The PDK used here is IHP SG13G2 with a modified .lib file: the timing, capacitance and power values were changed, while the .lef, .gds and wire RC files are unchanged. All results below are for the modified .lib, and differ from what the original PDK gives.

$ cat src/rtl/vdiv_seq.sv
`default_nettype none
// ============================================================================
// Module      : vdiv_seq
// Description : Sequential radix-2 restoring divider, signed/unsigned,
//               fixed N+2 cycle latency.
// Revision    : 1.0 - initial release
// ============================================================================
module vdiv_seq #(
    parameter int DATA_WIDTH = 32
) (
    input  logic                  clk_i,
    input  logic                  rst_i,
    input  logic                  start_i,
    input  logic                  signed_i,
    input  logic [DATA_WIDTH-1:0] a_i,
    input  logic [DATA_WIDTH-1:0] b_i,
    output logic                  busy_o,
    output logic                  valid_o,
    output logic [DATA_WIDTH-1:0] quo_o,
    output logic [DATA_WIDTH-1:0] rem_o
);

    localparam int c_N  = DATA_WIDTH;
    localparam int c_CW = $clog2(c_N + 1);

    typedef enum logic [1:0] {
        S_IDLE = 2'd0,
        S_CALC = 2'd1,
        S_FIX  = 2'd2,
        S_DONE = 2'd3
    } state_t;

    state_t            r_state;
    state_t            w_state_next;
    logic [c_CW-1:0]   r_cnt;
    logic [c_N-1:0]    r_quo;
    logic [c_N-1:0]    r_rem;
    logic [c_N-1:0]    r_bmag;
    logic [c_N-1:0]    r_a;
    logic              r_neg_q;
    logic              r_neg_r;
    logic              r_bzero;
    logic              r_ovf;
    logic [c_N-1:0]    r_quo_o;
    logic [c_N-1:0]    r_rem_o;

    logic              w_accept;
    logic              w_a_neg;
    logic              w_b_neg;
    logic [c_N-1:0]    w_a_mag;
    logic [c_N-1:0]    w_b_mag;
    logic [c_N:0]      w_shift;
    logic [c_N:0]      w_diff;
    logic              w_ge;

    assign w_accept = start_i && ((r_state == S_IDLE) || (r_state == S_DONE));
    assign w_a_neg  = signed_i & a_i[c_N-1];
    assign w_b_neg  = signed_i & b_i[c_N-1];
    assign w_a_mag  = w_a_neg ? (~a_i + 1'b1) : a_i;
    assign w_b_mag  = w_b_neg ? (~b_i + 1'b1) : b_i;

    // Partial remainder stays below the divisor, so bit N of the difference
    // is a clean borrow flag whenever the divisor is non-zero.
    assign w_shift  = {r_rem, r_quo[c_N-1]};
    assign w_diff   = w_shift - {1'b0, r_bmag};
    assign w_ge     = ~w_diff[c_N];

    always_ff @(posedge clk_i) begin
        if (rst_i) begin
            r_state <= S_IDLE;
        end else begin
            r_state <= w_state_next;
        end
    end

    always_comb begin
        w_state_next = r_state;
        case (r_state)
            S_IDLE:  if (start_i) w_state_next = S_CALC;
            S_CALC:  if (r_cnt == c_CW'(1)) w_state_next = S_FIX;
            S_FIX:   w_state_next = S_DONE;
            S_DONE:  w_state_next = start_i ? S_CALC : S_IDLE;
            default: w_state_next = S_IDLE;
        endcase
    end

    always_ff @(posedge clk_i) begin
        if (rst_i) begin
            r_cnt   <= '0;
            r_quo   <= '0;
            r_rem   <= '0;
            r_bmag  <= '0;
            r_a     <= '0;
            r_neg_q <= 1'b0;
            r_neg_r <= 1'b0;
            r_bzero <= 1'b0;
            r_ovf   <= 1'b0;
            r_quo_o <= '0;
            r_rem_o <= '0;
        end else if (w_accept) begin
            r_cnt   <= c_CW'(c_N);
            r_quo   <= w_a_mag;
            r_rem   <= '0;
            r_bmag  <= w_b_mag;
            r_a     <= a_i;
            r_neg_q <= w_a_neg ^ w_b_neg;
            r_neg_r <= w_a_neg;
            r_bzero <= (b_i == '0);
            r_ovf   <= signed_i && (a_i == {1'b1, {(c_N-1){1'b0}}}) && (&b_i);
        end else if (r_state == S_CALC) begin
            r_cnt <= r_cnt - 1'b1;
            r_quo <= {r_quo[c_N-2:0], w_ge};
            r_rem <= w_ge ? w_diff[c_N-1:0] : w_shift[c_N-1:0];
        end else if (r_state == S_FIX) begin
            if (r_bzero) begin
                r_quo_o <= '1;
                r_rem_o <= r_a;
            end else if (r_ovf) begin
                r_quo_o <= r_a;
                r_rem_o <= '0;
            end else begin
                r_quo_o <= r_neg_q ? (~r_quo + 1'b1) : r_quo;
                r_rem_o <= r_neg_r ? (~r_rem + 1'b1) : r_rem;
            end
        end
    end

    assign busy_o  = (r_state == S_CALC) || (r_state == S_FIX);
    assign valid_o = (r_state == S_DONE);
    assign quo_o   = r_quo_o;
    assign rem_o   = r_rem_o;

endmodule
`default_nettype wire
$ cat config.mk
export PLATFORM = ihp-sg13g2
export DESIGN_NAME = vdiv_seq
export DESIGN_NICKNAME = d
export VERILOG_FILES = /design/src/rtl/vdiv_seq.sv
export SDC_FILE = /design/constraint.sdc
export NUM_CORES = 1
export LEC_CHECK = 0
export ABC_AREA = 1
export BUFFER_PORTS_ARGS = -buffer_cell sg13g2_buf_1
export CAP_MARGIN = 10
export CORE_AREA = 35 35 311 314
export CTS_CLUSTER_SIZE = 5
export DETAILED_ROUTE_END_ITERATION = 7
export DIE_AREA = 0 0 346 349
export LIB_FILES = /design/modified/sg13g2_stdcell_typ_1p20V_25C.lib
export RECOVER_POWER = 100
export SETUP_SLACK_MARGIN = 0.15
export SYNTH_ARGS = -nofsm -noshare
export SYNTH_HDL_FRONTEND = slang
export SYNTH_SLANG_ARGS = --single-unit
$ cat constraint.sdc
create_clock -name clk_i -period 2.66 [get_ports clk_i]
set_input_delay 0.266 -clock clk_i [delete_from_list [all_inputs] [get_ports clk_i]]
set_output_delay 0.266 -clock clk_i [all_outputs]
set_load 0.1 [all_outputs]
$ cat ihp-sg13g2_excerpts/config.mk
# From ihp-sg13g2/config.mk (excerpt)
# A value set with ?= is a default, which the design's own settings replace.
export DONT_USE_CELLS += \
sg13g2_lgcp_1 \
sg13g2_sighold \
sg13g2_slgcp_1 \
sg13g2_dfrbp_2
export IO_PLACER_V ?= Metal2
export IO_PLACER_H ?= Metal3
export CORE_MARGIN ?= 17.5
export PLACE_DENSITY ?= 0.65
export MIN_ROUTING_LAYER    ?= Metal2
export MAX_ROUTING_LAYER    ?= Metal5
$ cat ihp-sg13g2_excerpts/tech.lef
# From ihp-sg13g2/lef/sg13g2_tech.lef (excerpt)
LAYER Metal1
  TYPE ROUTING ;
  DIRECTION HORIZONTAL ;
  PITCH 0.42 ;
  WIDTH 0.16 ;
END Metal1
LAYER Metal2
  TYPE ROUTING ;
  DIRECTION VERTICAL ;
  PITCH 0.48 ;
  WIDTH 0.20 ;
END Metal2
LAYER Metal3
  TYPE ROUTING ;
  DIRECTION HORIZONTAL ;
  PITCH 0.42 ;
  WIDTH 0.20 ;
END Metal3
LAYER Metal4
  TYPE ROUTING ;
  DIRECTION VERTICAL ;
  PITCH 0.48 ;
  WIDTH 0.20 ;
END Metal4
LAYER Metal5
  TYPE ROUTING ;
  DIRECTION HORIZONTAL ;
  PITCH 0.42 ;
  WIDTH 0.20 ;
END Metal5
# From ihp-sg13g2/lef/sg13g2_stdcell.lef (excerpt)
SITE CoreSite
  CLASS CORE ;
  SIZE 0.48 BY 3.78 ;
END CoreSite
$ cat ihp-sg13g2_excerpts/setRC.tcl
# From ihp-sg13g2/setRC.tcl (excerpt)
# kohm/um and pF/um, for estimates until the routed wires are extracted.
set_layer_rc -layer Metal2 -resistance 2.53519E-03 -capacitance 1.69121E-04
set_layer_rc -layer Metal3 -resistance 1.54329E-03 -capacitance 1.82832E-04
set_layer_rc -layer Metal4 -resistance 6.31424E-04 -capacitance 1.66454E-04
set_layer_rc -layer Metal5 -resistance 6.84051E-04 -capacitance 8.57431E-05
set_wire_rc -signal -resistance 2.07259E-03 -capacitance 1.73072E-04
set_wire_rc -clock -resistance 2.48603E-03 -capacitance 1.44812E-04
$ cat ihp-sg13g2_excerpts/modified/cells.lib
/* modified .lib: these are not the original PDK's values */
/* Excerpt of the modified library that the flow read. It holds, for a selection of cell families,
   the type with the most total area after synthesis of the first run. Some cells of the worst setup
   path after layout of the first run are included. Some of that path's arcs have their delay table,
   with only the index points near the path's slews and loads. The other tables are samples, cut to
   their first index points. Other cells, attributes and tables are omitted. */
/* /design/modified/sg13g2_stdcell_typ_1p20V_25C.lib (modified) */
library (sg13g2_stdcell_typ_1p20V_25C) {
  delay_model : table_lookup;
  capacitive_load_unit (1,pf);
  leakage_power_unit : "1pW";
  time_unit : "1ns";
  voltage_unit : "1V";
  nom_voltage : 1.2;
  power_lut_template (POWER_7x7ds1) {
    variable_1 : input_transition_time;
    variable_2 : total_output_net_capacitance;
  }
  lu_table_template (TIMING_DELAY_7x7ds1) {
    variable_1 : input_net_transition;
    variable_2 : total_output_net_capacitance;
  }
  power_lut_template (passive_POWER_7x1ds1) {
    variable_1 : input_transition_time;
  }
  cell (sg13g2_a21oi_1) {
    area : 9.072;
    cell_leakage_power : 116.767;
    pin (Y) {
      direction : "output";
      function : "!((A1*A2)+B1)";
      timing () {
        related_pin : "A1";
        timing_sense : negative_unate;
        timing_type : combinational;
        cell_fall (TIMING_DELAY_7x7ds1) {
          index_1 ("0.0966, 0.174");
          index_2 ("0.0234, 0.039, 0.0648");
          values ( \
            "0.148081, 0.202348, 0.291033", \
            "0.179118, 0.236405, 0.326273" \
          );
        }
      }
      internal_power () {
        related_pin : "B1";
        rise_power (POWER_7x7ds1) {
          index_1 ("0.0186, 0.0966");
          index_2 ("0.001, 0.0234, 0.039");
          values ( \
            "0.00154335, 0.00185128, 0.00182287", \
            "0.00150244, 0.00168001, 0.00171306" \
          );
        }
      }
    }
    pin (A1) {
      direction : "input";
      capacitance : 0.00443046;
    }
    pin (A2) {
      direction : "input";
      capacitance : 0.00448275;
    }
    pin (B1) {
      direction : "input";
      capacitance : 0.00423109;
    }
  }
  cell (sg13g2_and2_1) {
    area : 9.072;
    cell_leakage_power : 177.517;
    pin (X) {
      direction : "output";
      function : "(A*B)";
      timing () {
        related_pin : "A";
        timing_sense : positive_unate;
        timing_type : combinational;
        cell_rise (TIMING_DELAY_7x7ds1) {
          index_1 ("0.0186, 0.0966, 0.174");
          index_2 ("0.001, 0.0234");
          values ( \
            "0.0424304, 0.0864525", \
            "0.0630318, 0.107677", \
            "0.076551, 0.121725" \
          );
        }
      }
    }
    pin (A) {
      direction : "input";
      capacitance : 0.00254256;
    }
    pin (B) {
      direction : "input";
      capacitance : 0.00253612;
    }
  }
  cell (sg13g2_buf_8) {
    area : 23.5872;
    cell_leakage_power : 755.032;
    pin (X) {
      direction : "output";
      function : "A";
      timing () {
        related_pin : "A";
        timing_sense : positive_unate;
        timing_type : combinational;
        cell_rise (TIMING_DELAY_7x7ds1) {
          index_1 ("0.0186, 0.0966");
          index_2 ("0.001, 0.1872, 0.312");
          values ( \
            "0.0374332, 0.0862364, 0.115627", \
            "0.0627646, 0.112356, 0.141647" \
          );
        }
      }
    }
    pin (A) {
      direction : "input";
      capacitance : 0.0101076;
    }
  }
  cell (sg13g2_dfrbpq_1) {
    area : 48.9888;
    cell_leakage_power : 694.302;
    pin (Q) {
      direction : "output";
      function : "IQ";
      timing () {
        related_pin : "CLK";
        timing_sense : non_unate;
        timing_type : rising_edge;
        cell_fall (TIMING_DELAY_7x7ds1) {
          index_1 ("0.0186, 0.0966, 0.174");
          index_2 ("0.0234, 0.039, 0.0648");
          values ( \
            "0.138018, 0.160862, 0.198567", \
            "0.162923, 0.185858, 0.223543", \
            "0.179591, 0.202501, 0.240173" \
          );
        }
      }
    }
    pin (CLK) {
      direction : "input";
      capacitance : 0.00329592;
      internal_power () {
        rise_power (passive_POWER_7x1ds1) {
          index_1 ("0.0186, 0.0966, 0.174");
          values ( \
            "0.0082851, 0.00799537, 0.00801517" \
          );
        }
      }
    }
    pin (D) {
      direction : "input";
      capacitance : 0.00168935;
    }
    pin (RESET_B) {
      direction : "input";
      capacitance : 0.00605313;
    }
    ff (IQ,IQN) {
      clear : "RESET_B'";
      clocked_on : "CLK";
      next_state : "D";
    }
  }
  cell (sg13g2_inv_1) {
    area : 5.4432;
    cell_leakage_power : 48.5125;
    pin (Y) {
      direction : "output";
      function : "!(A)";
      timing () {
        related_pin : "A";
        timing_sense : negative_unate;
        timing_type : combinational;
        cell_rise (TIMING_DELAY_7x7ds1) {
          index_1 ("0.0186, 0.0966, 0.174");
          index_2 ("0.001, 0.0234, 0.039");
          values ( \
            "0.0201534, 0.083199, 0.125574", \
            "0.0390367, 0.124831, 0.168895", \
            "0.0484701, 0.157809, 0.207012" \
          );
        }
      }
    }
    pin (A) {
      direction : "input";
      capacitance : 0.00358431;
    }
  }
  cell (sg13g2_nand2_1) {
    area : 7.2576;
    pin (Y) {
      direction : "output";
      function : "!(A*B)";
      timing () {
        related_pin : "A";
        timing_sense : negative_unate;
        timing_type : combinational;
        cell_fall (TIMING_DELAY_7x7ds1) {
          index_1 ("0.0186, 0.0966");
          index_2 ("0.001, 0.0234, 0.039");
          values ( \
            "0.0262299, 0.108004, 0.163458", \
            "0.0460501, 0.144071, 0.200254" \
          );
        }
      }
    }
    pin (A) {
      direction : "input";
      capacitance : 0.00375171;
    }
    pin (B) {
      direction : "input";
      capacitance : 0.00387156;
    }
  }
  cell (sg13g2_nand2_2) {
    area : 10.8864;
    cell_leakage_power : 171.837;
    pin (Y) {
      direction : "output";
      function : "!(A*B)";
    }
    pin (A) {
      direction : "input";
      capacitance : 0.00726911;
    }
    pin (B) {
      direction : "input";
      capacitance : 0.00742707;
    }
  }
  cell (sg13g2_nor2_1) {
    area : 7.2576;
    cell_leakage_power : 72.1434;
    pin (Y) {
      direction : "output";
      function : "!(A+B)";
      internal_power () {
        related_pin : "B";
        rise_power (POWER_7x7ds1) {
          index_1 ("0.0186, 0.0966");
          index_2 ("0.001, 0.0234, 0.039");
          values ( \
            "0.00150292, 0.00178403, 0.00178571", \
            "0.00144679, 0.0016136, 0.0016375" \
          );
        }
      }
    }
    pin (A) {
      direction : "input";
      capacitance : 0.00301027;
    }
    pin (B) {
      direction : "input";
      capacitance : 0.00288987;
    }
  }
  cell (sg13g2_nor2_2) {
    area : 10.8864;
    pin (Y) {
      direction : "output";
      function : "!(A+B)";
      timing () {
        related_pin : "B";
        timing_sense : negative_unate;
        timing_type : combinational;
        cell_rise (TIMING_DELAY_7x7ds1) {
          index_1 ("0.0186, 0.0966");
          index_2 ("0.001, 0.0234, 0.039");
          values ( \
            "0.0161517, 0.0516449, 0.075387", \
            "0.0268241, 0.0692858, 0.093561" \
          );
        }
      }
    }
    pin (A) {
      direction : "input";
      capacitance : 0.00574529;
    }
    pin (B) {
      direction : "input";
      capacitance : 0.00554828;
    }
  }
  cell (sg13g2_nor3_1) {
    area : 9.072;
    pin (Y) {
      direction : "output";
      function : "!(A+B+C)";
      timing () {
        related_pin : "C";
        timing_sense : negative_unate;
        timing_type : combinational;
        cell_rise (TIMING_DELAY_7x7ds1) {
          index_1 ("0.0186, 0.0966");
          index_2 ("0.001, 0.0234");
          values ( \
            "0.0285844, 0.13307", \
            "0.0415626, 0.148366" \
          );
        }
      }
    }
    pin (A) {
      direction : "input";
      capacitance : 0.00298087;
    }
    pin (B) {
      direction : "input";
      capacitance : 0.00299204;
    }
    pin (C) {
      direction : "input";
      capacitance : 0.00286977;
    }
  }
  cell (sg13g2_o21ai_1) {
    area : 9.072;
    cell_leakage_power : 150.702;
    pin (Y) {
      direction : "output";
      function : "!((A1+A2)*B1)";
      timing () {
        related_pin : "A2";
        timing_sense : negative_unate;
        timing_type : combinational;
        cell_rise (TIMING_DELAY_7x7ds1) {
          index_1 ("0.0966, 0.174");
          index_2 ("0.001, 0.0234");
          values ( \
            "0.0817446, 0.234353", \
            "0.100944, 0.266719" \
          );
        }
      }
    }
    pin (A1) {
      direction : "input";
      capacitance : 0.00455159;
    }
    pin (A2) {
      direction : "input";
      capacitance : 0.00450981;
    }
    pin (B1) {
      direction : "input";
      capacitance : 0.004333;
    }
  }
  cell (sg13g2_or3_1) {
    area : 12.7008;
    cell_leakage_power : 118.265;
    pin (X) {
      direction : "output";
      function : "(A+B+C)";
      timing () {
        related_pin : "A";
        timing_sense : positive_unate;
        timing_type : combinational;
        cell_rise (TIMING_DELAY_7x7ds1) {
          index_1 ("0.0186, 0.0966");
          index_2 ("0.001, 0.0234");
          values ( \
            "0.0535818, 0.109724", \
            "0.0875169, 0.143986" \
          );
        }
      }
    }
    pin (A) {
      direction : "input";
      capacitance : 0.00272394;
    }
    pin (B) {
      direction : "input";
      capacitance : 0.00265401;
    }
    pin (C) {
      direction : "input";
      capacitance : 0.00252323;
    }
  }
  cell (sg13g2_tiehi) {
    area : 7.2576;
    cell_leakage_power : 68.518;
    pin (L_HI) {
      direction : "output";
      function : "1";
    }
  }
  cell (sg13g2_xnor2_1) {
    area : 14.5152;
    cell_leakage_power : 149.971;
    pin (Y) {
      direction : "output";
      function : "!(A^B)";
      timing () {
        related_pin : "A";
        timing_sense : non_unate;
        timing_type : combinational;
        cell_rise (TIMING_DELAY_7x7ds1) {
          index_1 ("0.0186, 0.0966, 0.174");
          index_2 ("0.001, 0.0234");
          values ( \
            "0.0391652, 0.134219", \
            "0.0589952, 0.15738", \
            "0.071314, 0.177384" \
          );
        }
      }
    }
    pin (A) {
      direction : "input";
      capacitance : 0.00809538;
    }
    pin (B) {
      direction : "input";
      capacitance : 0.00732717;
    }
  }
}
# results with the modified .lib
# Word level (Yosys, flattened, before mapping)
# Index checks and enable logic that the tools add are counted.
[classes] add_sub_neg=6 n_eq_ne=7 mux=17 bitwise=10 reduce_logical=12
[ops] op="$mux W32" count=11
[ops] op="$add A32 B1 Y32 const B" count=4
[ops] op="$not A32 Y32" count=4
[ops] op="$sub A33 B32 Y33" count=1
[ops] op="$eq A32 B32 Y1 const B" count=1
[ops] op="$logic_not A32 Y1" count=1
[ops] op="$reduce_and A32 Y1" count=1
[ops] op="$mux W6" count=2
[ops] op="$pmux W2 S4" count=1
[ops] op="$eq A6 B1 Y1 const B" count=1
[ops] op="$sub A6 B1 Y6 const B" count=1
[ops] op="$eq A2 B2 Y1 const B" count=2
[ops] op="$mux W2" count=2
[ops] op="$ne A2 B2 Y1 const B" count=2
[ops] op="$logic_and A1 B1 Y1" count=3
[ops] op="$not A1 Y1" count=3
[ops] op="$reduce_and A3 Y1" count=1
[ops] op="$and A1 B1 Y1" count=2
[ops] op="$eq A2 B1 Y1 const B" count=1
[ops] op="$logic_not A2 Y1" count=1
[ops] op="$logic_or A1 B1 Y1" count=2
[ops] op="$reduce_and A2 Y1" count=1
[ops] op="$reduce_bool A2 Y1" count=1
[ops] op="$reduce_or A2 Y1" count=1
[ops] op="2 further kinds" count=2
[totals] regBits=204 in_bits=68 out_inout_bits=66 wordCells=65

# Depth between registers and ports, before layout
# Gate-level depths: netlist of the first run.
[logic_depth] ltp_word=5 mapped_depth=44 depth_no_buf=42

# Worst setup path after synthesis of the first run
# No wires, ideal clock.
[synth_timing] kind="input-to-reg" start="input a_i[0]" end="register r_quo[31]" setup_ns=0.076 arrival_ns=1.520 t_required_ns=2.584 setup_slack_ns=1.064 path_stages=30 n_path_buf=1 path_cell_list="nor3_2 nand3_1 nor2_1 nand2_2 nor2_2 nand2_2 nor2_2 nand2_2 nor2_2 nand2_2 nor2_2 nand2_2 nor2_2 nand2_2 nor2_1 nand2_1 nor2_2 nand2_2 nor3_2 nor2b_2 and3_1 buf_2 nand2_2 nor4_2 nand2_1 nor2_1 nor2b_1 nor2_1 a21oi_1 nor2_1"
[synth_between] elab_chain_len=4
[synth_rtl] element="from (decl)" line_no="15" text="input logic [DATA_WIDTH-1:0] a_i,"
[synth_rtl] element="$not A32 Y32" line_no="59" text="assign w_a_mag = w_a_neg ? (~a_i + 1'b1) : a_i;"
[synth_rtl] element="$add A32 B1 Y32" line_no="59"
[synth_rtl] element="$mux W32" line_no="59"
[synth_rtl] element="$mux W32" line_no="100" text="end else if (w_accept) begin"
[synth_rtl] element="to (signal assigned)" line_no="102" text="r_quo <= w_a_mag;"
[synth_rtl] element="to (signal assigned)" line_no="112" text="r_quo <= {r_quo[c_N-2:0], w_ge};"
[synth_rtl] element="to (decl)" line_no="36" text="logic [c_N-1:0] r_quo;"
# Every way passes these cells.
# A chain may end at the register's enable or synchronous reset.

# Final worst setup path of the first run
[layout_timing] start="register r_quo[0]" end="register r_quo_o[29] (netlist: quo_o[29])"
[layout_between] elab_chain_len=5
[layout_rtl] element="$not A32 Y32" line_no="122" text="r_quo_o <= r_neg_q ? (~r_quo + 1'b1) : r_quo;"
[layout_rtl] element="$add A32 B1 Y32" line_no="122"
[layout_rtl] element="$mux W32" line_no="122"
[layout_rtl] element="$mux W32" line_no="118" text="end else if (r_ovf) begin"
[layout_rtl] element="$mux W32" line_no="115" text="if (r_bzero) begin"
[layout_rtl] element="to (signal assigned)" line_no="119" text="r_quo_o <= r_a;"
[layout_rtl] element="to (signal assigned)" line_no="122"
[layout_rtl] element="to (decl)" line_no="44" text="logic [c_N-1:0] r_quo_o;"
# Every way passes these cells.

# Cells and area after synthesis of the first run, for the excerpt's cell types
[synth_cell_usage] lib_cell="dfrbpq_1" count=204 area_um2=9993.7
[synth_cell_usage] lib_cell="nor2_1" count=514 area_um2=3730.4
[synth_cell_usage] lib_cell="a21oi_1" count=214 area_um2=1941.4
[synth_cell_usage] lib_cell="inv_1" count=285 area_um2=1551.3
[synth_cell_usage] lib_cell="nor3_1" count=167 area_um2=1515.0
[synth_cell_usage] lib_cell="buf_8" count=48 area_um2=1132.2
[synth_cell_usage] lib_cell="nor2_2" count=47 area_um2=511.7
[synth_cell_usage] lib_cell="o21ai_1" count=54 area_um2=489.9
[synth_cell_usage] lib_cell="xnor2_1" count=32 area_um2=464.5
[synth_cell_usage] lib_cell="nand2_2" count=31 area_um2=337.5
[synth_cell_usage] lib_cell="nand2_1" count=22 area_um2=159.7
[synth_cell_usage] lib_cell="and2_1" count=6 area_um2=54.4
[synth_cell_usage] lib_cell="or3_1" count=2 area_um2=25.4
[synth_cell_usage] lib_cell="tiehi" count=1 area_um2=7.3
[synth_cell_usage] lib_cell="types not in the excerpt (25)" count=380 area_um2=4488.5
[synth_cell_usage] lib_cell="all cells" count=2007 area_um2=26402.8

# Slew, load and delay along the final worst setup path of the first run
# Loads are pin plus wire capacitance. Wire resistance can move a delay away from a plain table lookup.
[layout_path_start] kind="reg-to-reg" launch_clock_arrival_ns=0.2090
[layout_path_arcs] lib_cell="dfrbpq_1" pins="CLK->Q" edges="rise->fall" input_wire_delay_ns=0.0000 in_slew_ns=0.0151 load_pF=0.0348 cell_delay_ns=0.1530 out_arrival_ns=0.3620
[layout_path_arcs] lib_cell="nor3_1" pins="A->Y" edges="fall->rise" input_wire_delay_ns=0.0009 in_slew_ns=0.0739 load_pF=0.0134 cell_delay_ns=0.1067 out_arrival_ns=0.4696
[layout_path_arcs] lib_cell="nand3_1" pins="A->Y" edges="rise->fall" input_wire_delay_ns=0.0002 in_slew_ns=0.1039 load_pF=0.0099 cell_delay_ns=0.1135 out_arrival_ns=0.5833
[layout_path_arcs] lib_cell="nor2_1" pins="B->Y" edges="fall->rise" input_wire_delay_ns=0.0001 in_slew_ns=0.0974 load_pF=0.0091 cell_delay_ns=0.0576 out_arrival_ns=0.6410
[layout_path_arcs] lib_cell="nand2_1" pins="A->Y" edges="rise->fall" input_wire_delay_ns=0.0001 in_slew_ns=0.0523 load_pF=0.0081 cell_delay_ns=0.0631 out_arrival_ns=0.7042
[layout_path_arcs] lib_cell="nor2_1" pins="B->Y" edges="fall->rise" input_wire_delay_ns=0.0001 in_slew_ns=0.0532 load_pF=0.0107 cell_delay_ns=0.0547 out_arrival_ns=0.7590
[layout_path_arcs] lib_cell="nand2_1" pins="A->Y" edges="rise->fall" input_wire_delay_ns=0.0002 in_slew_ns=0.0557 load_pF=0.0083 cell_delay_ns=0.0648 out_arrival_ns=0.8239
[layout_path_arcs] lib_cell="nor2_1" pins="B->Y" edges="fall->rise" input_wire_delay_ns=0.0001 in_slew_ns=0.0544 load_pF=0.0115 cell_delay_ns=0.0576 out_arrival_ns=0.8816
[layout_path_arcs] lib_cell="nand2_1" pins="A->Y" edges="rise->fall" input_wire_delay_ns=0.0002 in_slew_ns=0.0590 load_pF=0.0092 cell_delay_ns=0.0696 out_arrival_ns=0.9514
[layout_path_arcs] lib_cell="nor2_1" pins="B->Y" edges="fall->rise" input_wire_delay_ns=0.0001 in_slew_ns=0.0592 load_pF=0.0112 cell_delay_ns=0.0573 out_arrival_ns=1.0087
[layout_path_arcs] lib_cell="nand2_1" pins="A->Y" edges="rise->fall" input_wire_delay_ns=0.0001 in_slew_ns=0.0578 load_pF=0.0080 cell_delay_ns=0.0644 out_arrival_ns=1.0733
[layout_path_arcs] lib_cell="nor2_1" pins="B->Y" edges="fall->rise" input_wire_delay_ns=0.0000 in_slew_ns=0.0535 load_pF=0.0083 cell_delay_ns=0.0470 out_arrival_ns=1.1204
[layout_path_arcs] lib_cell="[... 2 more ...]"
[layout_path_arcs] lib_cell="nand2_1" pins="A->Y" edges="rise->fall" input_wire_delay_ns=0.0001 in_slew_ns=0.0307 load_pF=0.0160 cell_delay_ns=0.0855 out_arrival_ns=1.3064
[layout_path_arcs] lib_cell="nor3_1" pins="C->Y" edges="fall->rise" input_wire_delay_ns=0.0001 in_slew_ns=0.0881 load_pF=0.0084 cell_delay_ns=0.0755 out_arrival_ns=1.3819
[layout_path_arcs] lib_cell="nand2_1" pins="A->Y" edges="rise->fall" input_wire_delay_ns=0.0001 in_slew_ns=0.0755 load_pF=0.0084 cell_delay_ns=0.0716 out_arrival_ns=1.4536
[layout_path_arcs] lib_cell="nor2_1" pins="B->Y" edges="fall->rise" input_wire_delay_ns=0.0000 in_slew_ns=0.0575 load_pF=0.0131 cell_delay_ns=0.0633 out_arrival_ns=1.5169
[layout_path_arcs] lib_cell="nand2_1" pins="A->Y" edges="rise->fall" input_wire_delay_ns=0.0002 in_slew_ns=0.0658 load_pF=0.0106 cell_delay_ns=0.0772 out_arrival_ns=1.5943
[layout_path_arcs] lib_cell="nor2_2" pins="B->Y" edges="fall->rise" input_wire_delay_ns=0.0001 in_slew_ns=0.0663 load_pF=0.0116 cell_delay_ns=0.0414 out_arrival_ns=1.6359
[layout_path_arcs] lib_cell="nand2_1" pins="A->Y" edges="rise->fall" input_wire_delay_ns=0.0001 in_slew_ns=0.0364 load_pF=0.0212 cell_delay_ns=0.1076 out_arrival_ns=1.7437
[layout_path_arcs] lib_cell="nor4_2" pins="D->Y" edges="fall->rise" input_wire_delay_ns=0.0003 in_slew_ns=0.1140 load_pF=0.0261 cell_delay_ns=0.1270 out_arrival_ns=1.8709
[layout_path_arcs] lib_cell="a21oi_1" pins="A1->Y" edges="rise->fall" input_wire_delay_ns=0.0006 in_slew_ns=0.1414 load_pF=0.0240 cell_delay_ns=0.1679 out_arrival_ns=2.0394
[layout_path_arcs] lib_cell="o21ai_1" pins="A2->Y" edges="fall->rise" input_wire_delay_ns=0.0003 in_slew_ns=0.1372 load_pF=0.0085 cell_delay_ns=0.1450 out_arrival_ns=2.1848
[layout_path_arcs] lib_cell="and2_1" pins="A->X" edges="rise->rise" input_wire_delay_ns=0.0002 in_slew_ns=0.1196 load_pF=0.0198 cell_delay_ns=0.1043 out_arrival_ns=2.2892
[layout_path_arcs] lib_cell="nor3_2" pins="C->Y" edges="rise->fall" input_wire_delay_ns=0.0006 in_slew_ns=0.0586 load_pF=0.0055 cell_delay_ns=0.0205 out_arrival_ns=2.3104
[layout_path_end] arrival_ns=2.3104 t_required_ns=2.7933 setup_slack_ns=0.4829

# results with the modified .lib
==> results by group, run 1 <==
Timing
  – Max-fanout violation count: 0
  – Final hold viol count: 0
  – Setup TNS: 0 ns
  – Rel. slew slack: 0.8673
  – Setup repair after global routing missed its margin: false
  – Final setup vio count: 0
  – Tmin final: 2.177 ns
  – Final WS setup: 0.4829 ns
  – Clock Skews: 0.008553 ns
  – Max-slew violation count: 0
  – Worst hold slack: 0.1805 ns
  – Fmax: 0.4593 GHz
  – Final period utilization: 0.8185
  – Worst Max-Slew Pin Slew: 0.3327 ns

Placed design
  – I/O Buffers: 133
  – Gpl congestion: 0.5119
  – Place WS: 0.7073 ns
  – DPL Wire Length: 52.60 mm

Floorplan
  – Row count: 73
  – DIE AREA: 120800 um^2
  – Core area: 76030 um^2
  – Die X: 346 um
  – N_taps: 0
  – Die Y: 349 um
  – Total I/O pin count: 134
  – Initial Utilization: 0.3473

Clock tree
  – Setup bufs post-CTS: 0
  – CTS Buf Count: 50
  – H-tree levels: 3
  – Hold buffer count at CTS: 0
  – Post_cts resized: 0
  – Latest clock arrival within the worst-skew pair: 0.21 ns
  – Clk sinks: 204
  – CTS tree: built
  – CTS Buffer Depth: 3
  – Root cell of the clock tree: buf_8
  – Clock Pin Slew Worst Setup and Hold Paths: 0.02 ns

Outcome
  – Status: completed

Cells and area
  – Filler cell count: 4993
  – Nets: 2450
  – Share of cells above drive strength 1: 0.04397
  – FF/Latch Area: 9994 um^2
  – Antenna diodes: 0
  – Area of the multi-input gates: 12190 um^2
  – P&R area growth vs syn: 12.45%

Logic synthesis
  – Synth area leader: dfrbpq_1
  – Register area share after synthesis: 0.3785
  – Seq cells post-synth: 204
  – Top cell type's share of synthesized area: 0.3785
  – Synth area leaders: dfrbpq_1 (38%), nor2_1 (14%), a21oi_1 (7.4%)
  – Post-Syn Area: 26400 um^2
  – Syn_area_per_cell: 13.16 um^2
  – Ys Warns: 1
  – Synth unique cells: 39
  – Synth Instances: 2007

Global route
  – GRT Util Overall: 0.06712
  – GRT overflow: 0
  – Largest net degree at the start of global routing: 9
  – Initial antenna violation count: 0
  – First-pass GRT wire length: 96.10 mm
  – Vias in the first global route: 13640

Worst setup path
  – Crit. End Element: flip-flop
  – Slowest stage cell, crit path: a21oi_1
  – Top cell by count, worst path: nand2_1
  – Req. time, crit path: 2.79 ns
  – Crit path DAT: 2.31 ns
  – Crit-path max FO: 6
  – Reg2reg path depth: 25
  – CP startpoint: r_quo[0]$_SDFFE_PP0P_
  – Setup CP Type: flip-flop to flip-flop
  – CP max stage delay: 0.17 ns
  – Crit start category: flip-flop
  – RR Startpoint: r_quo[0]$_SDFFE_PP0P_

Drt
  – Vias: 13890
  – DR WL/cell: 26.65 um
  – Vias/cell: 5.817
  – Post-route DRC violation count: 0
  – Final WL: 63.63 mm
  – Drt pass-1 iters: 5
  – Starting DRT DRC Count: 751
  – Post-route ant nets: 0

Pwr
  – VDD IR-drop max: 0.005110 V
  – Total power: 0.01031 W
  – Cell Pwr Density: 347.2 nW/um^2
  – Pleak: 3497 nW

Worst hold path
  – Hold Crit Class: flip-flop to flip-flop
  – Hold Path Origin: rem_o[29]$_SDFFE_PP0P_
  – Worst hold path cell count: 2

Job
  – MaxCap Viol Count: 0
==> layer usage <==
| metal | global-route usage | wire length [um] |
|---|---|---|
| Metal2 | 0.1630 | 32590 |
| Metal5 | 0 | 5 |
| Metal3 | 0.1094 | 28750 |
| Metal4 | 0.001383 | 2284 |
==> path summary, 6_finish.rpt <==
| check | endpoint | slack [ns] |
|---|---|---|
| setup reg to reg | quo_o[29]$_SDFFE_PP0P_ | 0.48 |
| setup / recovery | quo_o[29]$_SDFFE_PP0P_ | 0.48 |
| hold reg to reg | rem_o[29]$_SDFFE_PP0P_ | 0.18 |
| hold / removal | rem_o[29]$_SDFFE_PP0P_ | 0.18 |
==> flip-flops by register name, indices dropped and copies added, names as in the netlist <==
| name | flops |
|---|---|
| quo_o | 32 |
| r_a | 32 |
| r_bmag | 32 |
| r_quo | 32 |
| r_rem | 32 |
| rem_o | 32 |
| r_cnt | 6 |
| r_state | 2 |
| r_bzero | 1 |
| r_neg_q | 1 |
| r_neg_r | 1 |
| r_ovf | 1 |
==> logic make-up (layout without fill, tap and decap cells) <==
logic type             Yosys count  count (layout)  share of synthesized area
AO/OA/AOI/OAI                  383             383                     0.1541
XOR/XNOR                        43              43                    0.02364
other                            1             204                  0.0002749
flip-flops                     204             204                     0.3785
AND/OR/NAND/NOR                925             925                     0.2965
buffers and inverters          451             629                     0.1471
==> through the flow <==
| step | std cells | instance area, um^2 | util |
|---|---|---|---|
| after floorplan | 2210 | 27880 | - |
| after global placement | 2330 | 27630 | 0.3635 |
| after detailed placement | 2330 | 27630 | 0.3635 |
| after CTS | 2388 | 30030 | 0.3950 |
| after global routing | 2388 | 29690 | 0.3905 |
| final | 2388 | 29690 | 0.3905 |
==> placed cells by master (no fill, tap or decap), types with 2 or more instances in the layout <==
cell type | Yosys | final
nor3_2 | 18 | 5
inv_1 | 285 | 287
buf_1 | 80 | 279
a21oi_1 | 214 | 216
nor2_2 | 47 | 21
nand3_1 | 8 | 8
o21ai_1 | 54 | 54
tiehi | 1 | 204
a22oi_1 | 9 | 9
inv_2 | 4 | 4
nand4_1 | 6 | 6
buf_16 | 4 | 48
nor4_1 | 4 | 5
nor3_1 | 167 | 180
nor2_1 | 514 | 540
and4_1 | 2 | 2
a21oi_2 | 6 | 4
and2_1 | 6 | 6
a221oi_1 | 100 | 100
dfrbpq_1 | 204 | 204
nand2_1 | 22 | 52
xor2_1 | 11 | 11
inv_4 | 3 | 2
or3_1 | 2 | 2
nand2b_1 | 5 | 5
nor2b_1 | 70 | 73
and3_1 | 4 | 4
nand3b_1 | 3 | 3
xnor2_1 | 32 | 32
nor2b_2 | 10 | 7
nand2b_2 | 2 | 2
buf_8 | 48 | 9
==> report_power, final <==
part	switching (W)	internal, W
Sequential	0.000236	0.00350
Clock	0.00133	0.00272
Combinational	0.00191	0.000612
==> critical path: cells and delay by family, from the launching register on <==
| family | cells | cell delay (ns) |
|---|---|---|
| AND/OR/NAND/NOR | 23 | 1.63 |
| flip-flops | 1 | 0.15 |
| AO/OA/AOI/OAI | 2 | 0.32 |
==> synth_stat cells, drive strengths merged <==
cell type / number
a21oi: 220
a221oi: 100
a22oi: 9
and2: 6
and3: 4
and4: 2
buf: 156
dfrbpq: 204
dlygate4sd2: 3
inv: 292
nand2: 53
nand2b: 7
nand3: 8
nand3b: 3
nand4: 6
nor2: 561
nor2b: 80
nor3: 185
nor4: 6
o21ai: 54
or2: 2
or3: 2
tiehi: 1
xnor2: 32
xor2: 11
==> layout make-up <==
cell class	count	area share
clock buffer	57	0.08048
clock inverter	1	0.0001833
inverter	292	0.05414
multi-input combinational	1351	0.4105
sequential	204	0.3366
tie	204	0.04987
timing repair buffer	279	0.06820
Note: power is estimated with default switching activity, not from simulation.
==> run 2, diff against run 1 <==
==> constraint.sdc (replaced) <==
create_clock -name clk_i -period 2 [get_ports clk_i]
set_input_delay 0.2 -clock clk_i [delete_from_list [all_inputs] [get_ports clk_i]]
set_output_delay 0.2 -clock clk_i [all_outputs]
set_load 0.1 [all_outputs]
# results with the modified .lib
==> run 2 against run 1 <==
Against the previous run: hold slack worse by 0.053 ns; die area unchanged; first-iteration DRC count up 15%; sequential share of layout area down 0.82 points; utilization up 1.0 points; sequential power up 33%; critical path type unchanged; critical endpoint is now rem_o[31]$_SDFFE_PP0P_.
==> results by group, run 2 (same netlist as run 1, synthesis figures left out) <==
Placed design
  – Placed Instances: 2336
  – Place WS: 0.08064 ns
  – DPL Wire Length: 52.31 mm
  – I/O Buffers: 133
  – Gpl congestion: 0.5119

Timing
  – Fmax: 0.5573 GHz
  – Max-fanout violation count: 0
  – Worst Max-Slew Pin Slew: 0.3280 ns
  – Setup repair after global routing missed its margin: false
  – Tmin final: 1.794 ns
  – Final period utilization: 0.8972
  – Final WS setup: 0.2055 ns
  – Rel. slew slack: 0.8692
  – Final setup vio count: 0
  – Final hold viol count: 0
  – Setup TNS: 0 ns
  – Max-slew violation count: 0
  – Clock Skews: 0.01213 ns

Worst setup path
  – CP max stage delay: 0.14 ns
  – Crit. End Element: flip-flop
  – CP endpoint: rem_o[31]$_SDFFE_PP0P_
  – Crit path DAT: 1.93 ns
  – RR Startpoint: r_rem[1]$_SDFFE_PP0P_
  – Slowest stage cell, crit path: dfrbpq_1
  – CP startpoint: r_rem[1]$_SDFFE_PP0P_
  – Reg-to-reg endpoint: rem_o[31]$_SDFFE_PP0P_
  – Top cell by count, worst path: nand2_2
  – Crit-path max FO: 6
  – Setup CP Type: flip-flop to flip-flop
  – Req. time, crit path: 2.14 ns
  – Crit start category: flip-flop
  – Reg2Reg Setup Slack: 0.21 ns
  – Reg2reg path depth: 26

Pwr
  – VDD IR-drop max: 0.009731 V
  – Pleak: 3465 nW
  – Internal power: 0.009236 W
  – Sw Ratio: 0.3395
  – Clock power frac: 0.386
  – Total power: 0.01399 W
  – Flop pwr share: 0.356
  – Power share of the combinational group: 0.258
  – Cell Pwr Density: 459.4 nW/um^2
  – P_sw: 0.004750 W

Worst hold path
  – Worst hold path cell count: 3
  – Hold Crit Class: input pin to flip-flop

Clock tree
  – Latest clock arrival within the worst-skew pair: 0.22 ns
  – Clk sinks: 204
  – CTS tree: built
  – Hold buffer count at CTS: 0
  – H-tree levels: 3
  – Clock Pin Slew Worst Setup and Hold Paths: 0.02 ns
  – CTS Buf Count: 50
  – CTS Buffer Depth: 3
  – Root cell of the clock tree: buf_8

Drt
  – Post-route ant nets: 0
  – Drt pass-1 iters: 5
  – Final WL: 64.44 mm
  – Vias/cell: 5.815
  – DR WL/cell: 26.41 um
  – Vias: 14190
  – Starting DRT DRC Count: 864
  – Post-route DRC violation count: 0

Floorplan
  – Total I/O pin count: 134
  – Die Y: 349 um
  – Die X: 346 um
  – Row count: 73
  – N_taps: 0
  – Initial Utilization: 0.3473
  – Core area: 76030 um^2
  – DIE AREA: 120800 um^2

Cells and area
  – Nets: 2502
  – Filler cell count: 4899
  – Share of cells above drive strength 1: 0.07787
  – Most frequent cells in the layout: nor2_1 (522), buf_1 (320), inv_1 (287)
  – P&R area growth vs syn: 15.33%
  – Non-Filler Instances: 2440
  – Commonest non-fill, non-tap cell in the layout: nor2_1
  – Antenna diodes: 0
  – Final design utilization: 0.4005

Global route
  – First-pass GRT wire length: 96.17 mm
  – GRT Util Overall: 0.06742
  – GRT overflow: 0
  – Largest net degree at the start of global routing: 9
  – Vias in the first global route: 13890
  – Initial antenna violation count: 0

Outcome
  – Status: completed

Job
  – MaxCap Viol Count: 0
==> run 2: changes by cell type in the layout (fill, tap and decap cells not counted), sizes merged <==
cell  before  now
buf      336  388
==> run 2: worst min-delay path by stage <==
stage	startpoint	slack, ns	endpoint
6_report	a_i[18]	0.13	r_a[18]$_SDFFE_PP0P_
5_1_grt	a_i[18]	0.1	r_a[18]$_SDFFE_PP0P_
4_1_cts	a_i[18]	0.1	r_a[18]$_SDFFE_PP0P_
3_5_place_dp	quo_o[26]$_SDFFE_PP0P_	0.18	quo_o[26]$_SDFFE_PP0P_
3_3_place_gp	quo_o[31]$_SDFFE_PP0P_	0.18	quo_o[31]$_SDFFE_PP0P_
2_1_floorplan	r_bmag[0]$_SDFFE_PP0P_	0.17	r_bmag[0]$_SDFFE_PP0P_
==> run 2: critical path: cells and delay by family, from the launching register on <==
family,cells,cell delay [ns]
xor gates and xnor gates,1,0.06
DFF,1,0.14
AOI/OAI and AO/OA,1,0.06
and+or+nand+nor,24,1.45
==> run 2: layout make-up <==
cell class | instances | area [um^2] | area share
tie cells | 204 | 1481 | 0.04862
multi-input cells | 1351 | 12520 | 0.4113
clock inverters | 1 | 5.443 | 0.0001788
inverters | 292 | 1604 | 0.05267
clock buffers | 57 | 2390 | 0.07847
flip-flops and latches | 204 | 9999 | 0.3284
repair buffers | 331 | 2448 | 0.08038
==> run 2: repair_timing <==
action | in CTS | in global routing
gates resized for setup | 1 | 27
setup buffers | 0 | 46
pin swaps | 0 | 8
setup endpoints to repair | 1 | 42
==> run 2: layer usage <==
metal	wire length (um)	GRT usage	vias up	part of all wire
Metal4	2779	0.001176	2	0.043
Metal1	-	-	7345	-
Metal2	32780	0.1632	6396	0.51
Metal3	28870	0.1105	445	0.45
Metal5	2	0	-	0.000031
==> run 2: power groups by stage <==
stage | Combinational, W | Sequential [W] | Clock [W]
6_report | 0.00361 | 0.00498 | 0.00540
5_1_grt | 0.00399 | 0.00503 | 0.00562
4_1_cts | 0.00345 | 0.00498 | 0.00545
3_5_place_dp | 0.00343 | 0.00500 | 0
3_3_place_gp | 0.00338 | 0.00499 | 0
2_1_floorplan | 0.00251 | 0.00536 | 0
==> run 2: stage by stage <==
step	hold slack, ns	cell area (um^2)
floorplan	0.1717	27880
global placement	0.1776	27700
detailed placement	0.1783	27700
CTS	0.09700	30090
global route	0.09984	30450
finish	0.1277	30450
==> run 3, diff against run 2 <==
--- a/config.mk
+++ b/config.mk
@@ -9,6 +9,7 @@
 export BUFFER_PORTS_ARGS = -buffer_cell sg13g2_buf_1
 export CAP_MARGIN = 10
 export CORE_AREA = 35 35 311 314
+export CTS_BUF_LIST = sg13g2_buf_16
 export CTS_CLUSTER_SIZE = 5
 export DETAILED_ROUTE_END_ITERATION = 7
 export DIE_AREA = 0 0 346 349
# results with the modified .lib
==> run 3 against run 2 <==
Against the previous run: clock power grew 7.2%; worst setup slack lost 0.022 ns; clock-buffer cell count is the same; register-to-register slack lost 0.02 ns; critical path type unchanged; critical endpoint is now quo_o[30]$_SDFFE_PP0P_; largest cell class unchanged.
==> results by group, run 3 (same netlist as run 1, synthesis figures left out) <==
Clock tree
  – CTS Buf Count: 50
  – Clk sinks: 204
  – Root cell of the clock tree: buf_16
  – CTS Buffer Depth: 3
  – H-tree levels: 3
  – Clock Pin Slew Worst Setup and Hold Paths: 0.02 ns
  – Hold buffer count at CTS: 0
  – Latest clock arrival within the worst-skew pair: 0.19 ns
  – CTS tree: built

Cells and area
  – Commonest non-fill, non-tap cell in the layout: nor2_1
  – Nets: 2505
  – P&R area growth vs syn: 16.22%
  – Share of cells above drive strength 1: 0.07900
  – Antenna diodes: 0
  – Fin area: 30690 um^2
  – Most frequent cells in the layout: nor2_1 (520), buf_1 (321), inv_1 (286)

Worst hold path
  – Worst hold path cell count: 3
  – Hold Path Origin: a_i[18]
  – Hold endpoint: r_a[18]$_SDFFE_PP0P_
  – Hold Crit Class: input pin to flip-flop

Drt
  – DR WL/cell: 26.50 um
  – Metal4 Routed Length: 2.505 mm
  – Vias: 14270
  – Post-route ant nets: 0
  – Starting DRT DRC Count: 873
  – Wl on Metal2: 33.17 mm
  – Vias/cell: 5.842
  – Post-route DRC violation count: 0
  – Drt pass-1 iters: 5
  – Final WL: 64.74 mm
  – Routed wl Metal3: 29.05 mm

Worst setup path
  – Top cell by count, worst path: nand2_2
  – Crit-path max FO: 4
  – Crit. End Element: flip-flop
  – CP max stage delay: 0.13 ns
  – Reg-to-reg endpoint: quo_o[30]$_SDFFE_PP0P_
  – RR Startpoint: r_quo[1]$_SDFFE_PP0P_
  – Req. time, crit path: 2.10 ns
  – Slowest stage cell, crit path: nor4_2
  – Reg2reg path depth: 28
  – Crit path DAT: 1.92 ns
  – Crit start category: flip-flop
  – Setup CP Type: flip-flop to flip-flop
  – Reg2Reg Setup Slack: 0.18 ns

Floorplan
  – N_taps: 0
  – Row count: 73
  – Die Y: 349 um
  – Initial Utilization: 0.3473
  – Total I/O pin count: 134
  – Core area: 76030 um^2
  – Die X: 346 um
  – DIE AREA: 120800 um^2

Global route
  – Largest net degree at the start of global routing: 9
  – Vias in the first global route: 13910
  – First-pass GRT wire length: 96.26 mm
  – GRT overflow: 0
  – Initial antenna violation count: 0
  – GRT Util Overall: 0.06739

Timing
  – Setup repair after global routing missed its margin: false
  – Final hold viol count: 0
  – Tmin final: 1.817 ns
  – Setup TNS: 0 ns
  – Rel. slew slack: 0.8701
  – Final setup vio count: 0
  – Worst Max-Slew Pin Slew: 0.3258 ns
  – Clock Skews: 0.01001 ns
  – Final period utilization: 0.9084
  – Max-fanout violation count: 0
  – Max-slew violation count: 0
  – Fmax: 0.5504 GHz

Job
  – MaxCap Viol Count: 0

Placed design
  – DPL Wire Length: 52.31 mm
  – Gpl congestion: 0.5119
  – Cell Area, Placed: 27700 um^2
  – I/O Buffers: 133

Outcome
  – Status: completed

Pwr
  – Pleak: 3454 nW
  – VDD IR-drop max: 0.009726 V
  – Cell Pwr Density: 468.8 nW/um^2
## run 3: changes by cell type in the layout (fill, tap and decap cells not counted), moves of 2 or more
cell    before  now
nor2_2      39   41
nor2_1     522  520
buf_8       10    2
buf_16      48   57
## run 3: power by group
group	switching, W	internal [W]
Clock	0.00184	0.00394
Combinational	0.00266	0.000961
Sequential	0.000318	0.00466
## run 3: worst max-delay path: cells and delay by family (launching register included)
kind | cells | cell delay [ns]
compound gates | 2 | 0.16
simple gates | 25 | 1.39
flops | 1 | 0.12
buf+inv | 1 | 0.07
## run 3: routing by layer
metal   vias up  track usage  part of all wire
Metal1     7349            -                 -
Metal3      400       0.1108              0.45
Metal4        6     0.001418             0.039
Metal2     6518       0.1626              0.51
Metal5        -            0           0.00022
## run 3: how the worst max path moves through the flow
stage / start / endpoint / slack [ns]
after detailed placement: b_i[0] / r_bmag[31]$_SDFFE_PP0P_ / 0.08
after global placement: b_i[0] / r_bmag[31]$_SDFFE_PP0P_ / 0.10
after floorplan: r_rem[0]$_SDFFE_PP0P_ / r_rem[16]$_SDFFE_PP0P_ / 0.45
after CTS: r_rem[0]$_SDFFE_PP0P_ / r_rem[26]$_SDFFE_PP0P_ / 0.16
after global routing: r_quo[3]$_SDFFE_PP0P_ / quo_o[19]$_SDFFE_PP0P_ / 0.04
final: r_quo[1]$_SDFFE_PP0P_ / quo_o[30]$_SDFFE_PP0P_ / 0.18
## run 3: final cells by class
cell class | count | area, um^2
fillers | 4887 | 45340
multi-input cells | 1351 | 12520
repair buffers | 334 | 2488
clock inverters | 1 | 5.443
inverters | 292 | 1606
tie cells | 204 | 1481
flip-flops and latches | 204 | 9999
clock buffers | 57 | 2586
## run 3: per-stage QoR
stage          setup WS (ns)  utilization  power (W)  hold WS (ns)  cells
2_1_floorplan         0.4527            -   0.007871        0.1717   2210
3_3_place_gp          0.1035       0.3643   0.008364        0.1776   2336
3_5_place_dp         0.08064       0.3643   0.008428        0.1783   2336
4_1_cts               0.1557       0.3984    0.01426        0.1220   2394
5_1_grt              0.03905       0.4036    0.01503        0.1357   2443
6_report              0.1833       0.4036    0.01438        0.1645   2443
## run 3: timing repair
item | 4_1_cts | 5_1_grt
setup endpoints to repair | 0 | 46
setup buffers | 0 | 49
gates resized for setup | 0 | 28
